<file path="src/rtl/mul_32bits_seq.sv">
// Sequential unsigned 32x32->64 shift-add multiplier sharing one adder_32bits.
// Optional build macro MUL_EARLY_EXIT_EN finishes as soon as the remaining multiplier bits are zero.

module adder_32bits (
  input  logic [31:0] a,
  input  logic [31:0] b,
  input  logic        ci,
  output logic [31:0] s,
  output logic        co
);
  assign {co, s} = {1'b0, a} + {1'b0, b} + {32'd0, ci};
endmodule

module mul_32bits_seq (
  input  logic        clk,
  input  logic        rst,
  input  logic        start,
  input  logic [31:0] a,
  input  logic [31:0] b,
  output logic        busy,
  output logic        done,
  output logic [63:0] p
);
  typedef enum logic [1:0] {IDLE, RUN, DONE} state_t;

  state_t      state_reg, state_next;
  logic [31:0] m_reg, h_reg, q_reg;
  logic [5:0]  k_reg;
  logic [63:0] p_reg;

  logic [31:0] add_b, sum;
  logic        carry;
  logic [63:0] shifted;
  logic        last_iter;
  logic        exit_now;

  assign add_b = q_reg[0] ? m_reg : 32'd0;

  adder_32bits u_add (
    .a  (h_reg),
    .b  (add_b),
    .ci (1'b0),
    .s  (sum),
    .co (carry)
  );

  // Carry-out becomes the new MSB so the 65-bit sum never loses a bit.
  assign shifted   = {carry, sum, q_reg[31:1]};
  assign last_iter = (k_reg == 6'd31);

`ifdef MUL_EARLY_EXIT_EN
  logic [31:0] rem_mask;
  logic [63:0] early_p;
  assign rem_mask = 32'hFFFF_FFFF >> k_reg;
  assign exit_now = ((q_reg & rem_mask) == 32'd0);
  // Partial sum sits 32-k bits above the product alignment.
  assign early_p  = {h_reg, q_reg} >> (7'd32 - {1'b0, k_reg});
`else
  assign exit_now = 1'b0;
`endif

  always_comb begin
    state_next = state_reg;
    case (state_reg)
      IDLE:    if (start) state_next = RUN;
      RUN:     if (exit_now || last_iter) state_next = DONE;
      DONE:    state_next = start ? RUN : IDLE;
      default: state_next = IDLE;
    endcase
  end

  always_ff @(posedge clk) begin
    if (rst) begin
      state_reg <= IDLE;
      m_reg     <= 32'd0;
      h_reg     <= 32'd0;
      q_reg     <= 32'd0;
      k_reg     <= 6'd0;
      p_reg     <= 64'd0;
    end else begin
      state_reg <= state_next;
      case (state_reg)
        IDLE, DONE: begin
          if (start) begin
            m_reg <= a;
            q_reg <= b;
            h_reg <= 32'd0;
            k_reg <= 6'd0;
          end
        end
        RUN: begin
`ifdef MUL_EARLY_EXIT_EN
          if (exit_now) begin
            p_reg <= early_p;
          end else
`endif
          begin
            h_reg <= shifted[63:32];
            q_reg <= shifted[31:0];
            k_reg <= k_reg + 6'd1;
            if (last_iter) p_reg <= shifted;
          end
        end
        default: ;
      endcase
    end
  end

  assign busy = (state_reg == RUN);
  assign done = (state_reg == DONE);
  assign p    = p_reg;
endmodule
</file>
<file path="config.mk">
export PLATFORM = ihp-sg13g2
export DESIGN_NAME = mul_32bits_seq
export DESIGN_NICKNAME = d
export VERILOG_FILES = /design/src/rtl/mul_32bits_seq.sv
export SDC_FILE = /design/constraint.sdc
export NUM_CORES = 1
export LEC_CHECK = 0
export BUFFER_PORTS_ARGS = -buffer_cell sg13g2_buf_2
export CORE_MARGIN = 18
export CORE_UTILIZATION = 40
export DETAILED_ROUTE_END_ITERATION = 7
export MAX_ROUTING_LAYER = Metal4
export PLACE_DENSITY_LB_ADDON = 0.3
export RECOVER_POWER = 100
export SLEW_MARGIN = 40
export SYNTH_ARGS = -nofsm -noshare
export SYNTH_HDL_FRONTEND = slang
export SYNTH_SLANG_ARGS = --single-unit
export TNS_END_PERCENT = 20
</file>
<file path="constraint.sdc">
create_clock -name clk -period 2.5 [get_ports clk]
set_clock_uncertainty 0.1 [all_clocks]
set_input_delay 0.5 -clock clk [delete_from_list [all_inputs] [get_ports clk]]
set_output_delay 0.5 -clock clk [all_outputs]
set_load 0.03 [all_outputs]
</file>
==> run_results.csv, run 1 <==
group,metric,value,unit
status,violations,"max-fanout violations",
layout,area_growth,21.4,%
floorplanning,pin_count,133,
synth,seq_area_frac_synth,0.446,
floorplanning,initial_core_util,0.407,
routing,ant_nets,0,
cts,clock-sinks,168,
worst_setup_path,cp-start-kind,"flip-flop",
synth,synth_top_area_frac,0.446,
sta,layout_min_cycle_time,2.32,ns
routing,drt_pass1_iterations,5,
worst_setup_path,crit_required,2.65,ns
min_path,hp-class,"flip-flop to flip-flop",
power,cellPowerDensity,312,mW/mm²
sta,finalHoldViolations,0,
routing,wl_metal2,20900,µm
layout,seq_area,0.00823,mm²
floorplanning,well_tap_count,0,
synth,syn_inst,1329,
sta,drv_fanout,1,
layout,drive_gt1_frac,0.0756,
worst_setup_path,rr_worst_depth,13,
job,maxCapViolations,0,
global_route,grt_pass1_vias,9899,
routing,wl_metal3,17700,µm
layout,layout.cells.non_filler,1707,
global_route,grt_max_degree,17,
placement,place.gp.congestion,0.627,
worst_setup_path,end_kind,"flip-flop",
global_route,grt-ovfl-total,0,
routing,drc_errors,0,
worst_setup_path,cp_max_fo,7,
sta,drv_slew,0,
sta,worst_pin_slew,0.610,ns
worst_setup_path,rrSetupSlack,0.18,ns
routing,viasPerCell,5.61,
routing,drtIter0Drc,652,
routing,metal4WireLength,1010,µm
routing,vias,9582,
synth,synth_area_per_cell,13.9,µm²
worst_setup_path,reg2reg_from,"q_reg[0]$_SDFFE_PP0P_",
cts,cts_hold_buffers,0,
power,power_leakage,1510,nW
placement,place_inst,1648,
sta,finalSetupViolCount,0,
cts,root_buffer,"buf_8",
sta,fmax,430,MHz
layout,largest_reg_flops,64,
synth,synthTopCellsByCount,"nand2_1 (279), a21oi_1 (173), dfrbpq_1 (168)",
min_path,whs_endpoint,"p[11]$_SDFFE_PP0P_",
power,ir_worst_vdd,3900,µV
global_route,track_usage,0.116,
floorplanning,dieArea,0.0629,mm²
status,outcome,"complete, but fails checks",
floorplanning,fp.dieH,251,µm
worst_setup_path,crit_arrival,2.47,ns
cts,cts_tree,"built",
layout,antenna_cells,0,
cts,clk_latency,0.38,ns
synth,synth_area,0.0184,mm²
global_route,grt_pass1_wl,63400,µm
routing,wirelength,39700,µm
placement,dpl.hpwl,31400,µm
cts,clk_transition_reported_paths,0.03,ns
cts,numCtsBuffers,49,
synth,ys_ff_latch,168,
global_route,antenna_found_initial,0,
min_path,min_path_cells,2,
layout,multi_input_area,0.00904,mm²
cts,htreeDepth,5,
floorplanning,core_area,0.0453,mm²
synth,netlist.top_cell.by_area,"dfrbpq_1",
synth,yosysMostFrequentCell,"nand2_1",
synth,synth_warnings,1,
routing,wl_per_cell,23.2,µm
synth,yosys-top-cells-area,"dfrbpq_1 (45%), nand2_1 (11%), a21oi_1 (8.5%)",
layout,fill_cells,2780,
placement,port_buffers,132,
synth,ys.flop_type,"dfrbpq_1",
sta,relSlewSlack,0.757,
synth,synth_cell_types,32,
floorplanning,rows,56,
worst_setup_path,reg2reg_to,"h_reg[30]$_SDFFE_PP0P_",
cts,clk_path_buf_depth,3,
sta,finalCritPeriodShare,0.930,
power,total_power,6.98,mW
floorplanning,die_w,251,µm
layout,fin_nets,1768,
min_path,hp-start,"p[11]$_SDFFE_PP0P_",
worst_setup_path,crit_type,"flip-flop to flip-flop",
routing,top_layer,"Metal4",
how the worst max path moves through the flow:
stage                     slack [ns]                   from                endpoint  depth (start not counted)
after global routing          -0.002  q_reg[0]$_SDFFE_PP0P_      p[49]$_SDFFE_PP0P_                         13
final                           0.18  q_reg[0]$_SDFFE_PP0P_  h_reg[30]$_SDFFE_PP0P_                         13
after detailed placement        0.04  q_reg[0]$_SDFFE_PP0P_      p[60]$_SDFFE_PP0P_                         13
after global placement          0.14  q_reg[0]$_SDFFE_PP0P_      p[60]$_SDFFE_PP0P_                         13
after floorplan                 0.34  h_reg[0]$_SDFFE_PP0P_      p[60]$_SDFFE_PP0P_                         15
after CTS                       0.03  q_reg[0]$_SDFFE_PP0P_      p[60]$_SDFFE_PP0P_                         13
worst max-delay path: stages, from the launching register on:
cell and delay [ns]:
dfrbpq_2 0.23, buf_2 0.13, buf_1 0.11, a21oi_1 0.04
or4_1 0.18, or4_1 0.30, o21ai_1 0.18, o21ai_1 0.15
a22oi_1 0.11, or3_2 0.16, a21oi_1 0.13, or4_1 0.18
a221oi_1 0.15, nor3_1 0.06
metrics by stage:
step                      hold WS, ns   util  setup TNS (ns)  area [µm²]  setup WS [ns]
after floorplan                 0.177      -               0       19700          0.344
after global placement          0.188  0.462               0       20900          0.144
after detailed placement        0.192  0.462               0       20900         0.0361
after CTS                       0.170  0.496               0       22500         0.0342
after global routing            0.155  0.494        -0.00217       22400       -0.00217
final                           0.195  0.494               0       22400          0.176
where the power goes:
part | internal [mW] | switching (mW) | total, mW
Clock | 1.91 | 0.924 | 2.83
Sequential | 3.72 | 0.0490 | 3.77
Combinational | 0.125 | 0.253 | 0.377
layer usage:
layer,track usage,vias to the layer above
Metal1,-,5144
Metal2,0.206,4260
Metal3,0.136,178
Metal4,0.00125,0
Metal5,-,-
area by class of cell:
class	count	area share
inverters	28	0.00681
clock buffers	49	0.0672
multi-input cells	1003	0.404
tie cells	168	0.0544
repair buffers	283	0.0982
clock inverters	8	0.00194
flip-flops and latches	168	0.368
cell usage in the layout (no fill, tap or decap), types with 33 or more instances in the layout:
cell and n:
o21ai_1 79, buf_1 209, nor2_1 154, tiehi 168, xnor2_1 44, nand2_1 279, inv_1 36, a21oi_1 173
buf_2 72, nand3_1 39, buf_8 33, dfrbpq_1 167, a22oi_1 53
timing repair:
| action | 4_1_cts | 5_1_grt |
|---|---|---|
| setup endpoints to repair | 0 | 15 |
| gates resized for setup | 0 | 7 |
| setup buffers | 0 | 2 |
| hold endpoints to repair | 0 | 0 |
logic make-up after synthesis:
logic type | after synthesis | share of synthesized area
flip-flops | 168 | 0.446
other | 1 | 0.000394
XOR/XNOR | 66 | 0.0520
AND/OR/NAND/NOR | 606 | 0.263
buffers and inverters | 157 | 0.0631
multiplexers | 3 | 0.00295
AO/OA/AOI/OAI | 328 | 0.172
No activity file was read; power rests on OpenSTA's default activity.
==> run 2, diff against run 1 <==
--- a/config.mk
+++ b/config.mk
@@ -6,6 +6,7 @@
 export NUM_CORES = 1
 export LEC_CHECK = 0
 export BUFFER_PORTS_ARGS = -buffer_cell sg13g2_buf_2
+export CORE_ASPECT_RATIO = 0.8
 export CORE_MARGIN = 18
 export CORE_UTILIZATION = 40
 export DETAILED_ROUTE_END_ITERATION = 7
==> run_results.csv, run 2 (same netlist as run 1, synthesis figures left out) <==
group,metric,value,unit
status,outcome,"complete, but fails checks",
status,violations,"max-fanout violations",
cts,clk_path_buf_depth,3,
sta,finalWorstSetupSlack,0.118,ns
routing,metal4WireLength,1210,µm
job,maxCapViolations,0,
placement,port_buffers,132,
floorplanning,well_tap_count,0,
sta,setup_tns,0,ns
routing,wirelength,40100,µm
worst_setup_path,cp-start-kind,"flip-flop",
power,ir_worst_vdd,9020,µV
sta,worst_pin_slew,0.647,ns
layout,drive_gt1_frac,0.0785,
floorplanning,dieArea,0.0630,mm²
placement,place.gp.congestion,0.605,
layout,fin_nets,1769,
global_route,grt_max_degree,17,
power,power_leakage,1510,nW
routing,drt_pass1_iterations,4,
worst_setup_path,cp_max_fo,8,
global_route,track_usage,0.117,
sta,relSlewSlack,0.742,
global_route,grt_pass1_wl,64000,µm
routing,wl_per_cell,23.5,µm
routing,viasPerCell,5.65,
power,cellPowerDensity,311,mW/mm²
cts,clock-sinks,168,
cts,htreeDepth,5,
global_route,grt_pass1_vias,9919,
sta,fmax,420,MHz
sta,layout_min_cycle_time,2.38,ns
floorplanning,pin_count,133,
routing,drc_errors,0,
cts,cts_tree,"built",
sta,rsz0062_at_grt,"true",
sta,drv_fanout,1,
routing,vias,9655,
sta,finalSetupViolCount,0,
layout,area_growth,21.6,%
placement,dpl.hpwl,31300,µm
cts,root_buffer,"buf_8",
cts,clk_transition_reported_paths,0.03,ns
cts,cts_hold_buffers,0,
worst_setup_path,end_kind,"flip-flop",
global_route,antenna_found_initial,0,
routing,drtIter0Drc,504,
worst_setup_path,crit_arrival,2.53,ns
floorplanning,rows,50,
cts,numCtsBuffers,49,
worst_setup_path,crit_type,"flip-flop to flip-flop",
floorplanning,core_area,0.0453,mm²
layout,antenna_cells,0,
cts,clk_latency,0.37,ns
floorplanning,die_w,276,µm
sta,finalCritPeriodShare,0.953,
min_path,hp-class,"flip-flop to flip-flop",
global_route,grt-ovfl-total,0,
layout,final_cell_mix,"nand2_1 (279), buf_1 (208), a21oi_1 (171)",
worst_setup_path,crit_required,2.65,ns
routing,ant_nets,0,
floorplanning,fp.dieH,228,µm
routing,wl_metal3,18300,µm
sta,finalHoldViolations,0,
floorplanning,initial_core_util,0.407,
sta,drv_slew,0,
placement,dp_slack,0.0464,ns
routing,wl_metal2,20600,µm
layout,layout_commonest_cell,"nand2_1",
layout,largest_reg_flops,64,
[run 2: critical path: stages (launching register included)]
cell,delay (ns)
dfrbpq_1,0.21
buf_4,0.14
buf_4,0.12
nand3_1,0.11
nand4_1,0.10
buf_2,0.11
buf_1,0.08
nor3_1,0.04
o21ai_1,0.06
a21oi_2,0.08
o21ai_1,0.19
a22oi_1,0.11
or3_2,0.27
and3_1,0.13
nor4_2,0.20
xnor2_1,0.14
a21oi_1,0.07
[run 2: where the power goes]
group	internal [mW]	switching, mW	total (mW)
clock	1.91	0.926	2.83
combinational	0.126	0.251	0.377
sequential	3.72	0.0481	3.77
total	5.76	1.23	6.98
[run 2: worst paths after layout]
check / cells past startpoint / end / slack (ns) / from
max reg2reg: 16 / p[60]$_SDFFE_PP0P_ / 0.12 / q_reg[0]$_SDFFE_PP0P_
min: 2 / p[17]$_SDFFE_PP0P_ / 0.19 / p[17]$_SDFFE_PP0P_
max: 16 / p[60]$_SDFFE_PP0P_ / 0.12 / q_reg[0]$_SDFFE_PP0P_
min reg2reg: 2 / p[17]$_SDFFE_PP0P_ / 0.19 / p[17]$_SDFFE_PP0P_
[run 2: what timing repair did]
action                                  CTS  global route
resized for setup                         0            13
setup buffers                             0             7
endpoints found under the setup margin    0            22
[run 2: cell type report]
cell class	instances	area, µm²
clock buffer	49	1500
clock inverter	8	43.5
fill	2772	22800
inverter	28	152
multi-input combinational	1003	9070
sequential	168	8230
tie	168	1220
timing repair buffer	284	2220
[run 2: stage by stage]
step / power (mW) / util / hold WS, ns / std cells / cell area (µm²)
2_1_floorplan: 4.03 / - / 0.177 / 1496 / 19700
3_3_place_gp: 4.17 / 0.462 / 0.188 / 1644 / 20900
3_5_place_dp: 4.17 / 0.462 / 0.190 / 1644 / 20900
4_1_cts: 7.02 / 0.496 / 0.145 / 1701 / 22500
5_1_grt: 7.20 / 0.496 / 0.160 / 1708 / 22400
6_report: 6.98 / 0.496 / 0.192 / 1708 / 22400
[run 2: layer usage]
metal,GRT usage,up-vias,part of all wire
Metal4,0.00236,0,0.030
Metal2,0.201,4274,0.51
Metal3,0.140,220,0.46
Metal5,-,-,0
Metal1,-,5161,-
==> run 3, diff against run 2 <==
--- a/config.mk
+++ b/config.mk
@@ -6,10 +6,12 @@
 export NUM_CORES = 1
 export LEC_CHECK = 0
 export BUFFER_PORTS_ARGS = -buffer_cell sg13g2_buf_2
+export CAP_MARGIN = 5
 export CORE_ASPECT_RATIO = 0.8
 export CORE_MARGIN = 18
 export CORE_UTILIZATION = 40
 export DETAILED_ROUTE_END_ITERATION = 7
+export GPL_TIMING_DRIVEN = 0
 export MAX_ROUTING_LAYER = Metal4
 export PLACE_DENSITY_LB_ADDON = 0.3
 export RECOVER_POWER = 100
==> run_results.csv, run 3 (same netlist as run 1, synthesis figures left out) <==
group,metric,value,unit
status,outcome,"complete, but fails checks",
status,violations,"max-fanout violations",
layout,layout.cells.non_filler,1793,
power,ir_worst_vdd,7480,µV
layout,final_cell_mix,"nand2_1 (279), buf_1 (266), a21oi_1 (171)",
worst_setup_path,rr_worst_depth,18,
floorplanning,rows,50,
floorplanning,dieArea,0.0630,mm²
cts,clk_transition_reported_paths,0.03,ns
cts,cts_tree,"built",
worst_setup_path,critPathMaxStageDelay,0.23,ns
min_path,hp-start,"p[18]$_SDFFE_PP0P_",
worst_setup_path,slowest_stage,"or4_1",
power,power_leakage,1470,nW
global_route,antenna_found_initial,0,
layout,fin_nets,1854,
worst_setup_path,reg2reg_from,"q_reg[0]$_SDFFE_PP0P_",
worst_setup_path,critical_path_depth,18,
global_route,track_usage,0.137,
floorplanning,die_w,276,µm
layout,layout_commonest_cell,"nand2_1",
worst_setup_path,cp_max_fo,8,
routing,drc_errors,0,
worst_setup_path,end_kind,"flip-flop",
cts,clock-sinks,168,
worst_setup_path,crit_arrival,2.59,ns
layout,final_util,0.514,
sta,fmax,411,MHz
cts,clk_path_buf_depth,3,
global_route,grt_max_degree,17,
floorplanning,fp.dieH,228,µm
sta,layout_min_cycle_time,2.43,ns
worst_setup_path,cp-start-kind,"flip-flop",
sta,finalHoldViolations,0,
layout,largest_reg_flops,64,
sta,rsz0062_at_grt,"true",
sta,finalCritPeriodShare,0.973,
sta,finalSetupViolCount,0,
worst_setup_path,crit_start,"q_reg[0]$_SDFFE_PP0P_",
routing,wirelength,47800,µm
layout,drive_gt1_frac,0.0892,
floorplanning,initial_core_util,0.407,
routing,vias,10300,
floorplanning,well_tap_count,0,
floorplanning,core_area,0.0453,mm²
power,cellPowerDensity,305,mW/mm²
sta,drv_fanout,1,
global_route,grt_pass1_vias,10500,
worst_setup_path,critPathTopFamily,"simple AND/OR/NAND/NOR gates",
routing,wl_per_cell,26.7,µm
worst_setup_path,crit_type,"flip-flop to flip-flop",
placement,place_inst,1724,
worst_setup_path,crit_chain,"buf_4 > buf_4 > buf_2 > buf_8 > a21oi_1 > nor3_2 > nand4_1 > or4_1 > o21ai_1 > buf_2 > o21ai_1 > nand4_1 > and3_1 > buf_4 > a22oi_1 > buf_1 > mux2_1 > nand2_1",
placement,dpl.hpwl,37800,µm
sta,worst_pin_slew,0.643,ns
routing,wl_metal3,22900,µm
job,maxCapViolations,0,
routing,viasPerCell,5.77,
worst_setup_path,path_buf_inv,7,
routing,wl_metal2,22800,µm
worst_setup_path,critical_path.endpoint,"p[61]$_SDFFE_PP0P_",
global_route,grt-ovfl-total,0,
sta,relSlewSlack,0.744,
layout,antenna_cells,0,
placement,placed_area,0.0215,mm²
placement,port_buffers,131,
layout,area_growth,26.2,%
cts,htreeDepth,5,
sta,drv_slew,0,
cts,root_buffer,"buf_8",
worst_setup_path,reg2reg_to,"p[61]$_SDFFE_PP0P_",
min_path,hp-class,"flip-flop to flip-flop",
routing,ant_nets,0,
layout,fin_area,0.0233,mm²
worst_setup_path,rrSetupSlack,0.07,ns
routing,drt_pass1_iterations,4,
cts,clk_latency,0.37,ns
worst_setup_path,crit_top_cell,"buf_4",
routing,drtIter0Drc,562,
placement,place.gp.congestion,0.618,
cts,numCtsBuffers,49,
global_route,grt_pass1_wl,72500,µm
worst_setup_path,crit_required,2.66,ns
floorplanning,pin_count,133,
routing,metal4WireLength,2140,µm
run 3: changes by cell type in the layout (fill, tap and decap cells not counted), moves of 7 or more:
cell   before  now
buf_1     208  266
buf_8      33   42
buf_4       3   10
buf_2      73   84
run 3: repair_timing:
action                                  CTS  global route
pin swaps                                 8            16
cloned                                    0             0
hold buffers                              0             0
setup buffers                             4             9
gates resized for setup                  25            21
endpoints found under the setup margin   59            40
run 3: final cells by class:
type | instances | area [µm²]
Buffer | 128 | 1030
Clock buffer | 49 | 1500
Clock inverter | 8 | 43.5
Fill cell | 2748 | 22000
Inverter | 28 | 152
Multi-Input combinational cell | 1003 | 9070
Sequential cell | 168 | 8230
Tie cell | 168 | 1220
Timing Repair Buffer | 241 | 2020
run 3: how the worst min path moves through the flow:
stage | to | slack, ns | cells past startpoint
after floorplan | h_reg[31]$_SDFFE_PP0P_ | 0.18 | 2
after global placement | p[29]$_SDFFE_PP0P_ | 0.19 | 2
after detailed placement | p[18]$_SDFFE_PP0P_ | 0.19 | 2
after CTS | m_reg[3]$_SDFFE_PP0P_ | 0.15 | 3
after global routing | m_reg[3]$_SDFFE_PP0P_ | 0.16 | 3
final | p[18]$_SDFFE_PP0P_ | 0.19 | 2
run 3: routing by layer:
metal	vias up	part of all wire	GRT usage
Metal1	5328	-	-
Metal2	4678	0.48	0.228
Metal3	332	0.48	0.172
Metal4	0	0.045	0.00277
Metal5	-	0	-
run 3: power by group:
part	internal, mW	switching, mW
registers	3.72	0.0297
logic	0.157	0.316
clock network	1.91	0.951
total	5.79	1.30
run 3: stage by stage:
| step | TNS, ns | setup WS [ns] | hold WS, ns | total power, mW |
|---|---|---|---|---|
| floorplan | 0 | 0.344 | 0.177 | 4.03 |
| global placement | -4.71 | -0.263 | 0.187 | 4.18 |
| detailed placement | -33.61 | -0.960 | 0.189 | 4.23 |
| CTS | 0 | 0.00355 | 0.146 | 7.10 |
| global route | -0.228 | -0.0525 | 0.159 | 7.29 |
| finish | 0 | 0.0682 | 0.192 | 7.09 |
run 3: worst reg2reg max path: cells and delay by family, from the launching register on:
kind	cells	stage delay, ns
and+or+nand+nor	6	0.81
buffers and inverters	7	0.76
AOI/OAI and AO/OA	4	0.34
DFF	1	0.17
muxes	1	0.13
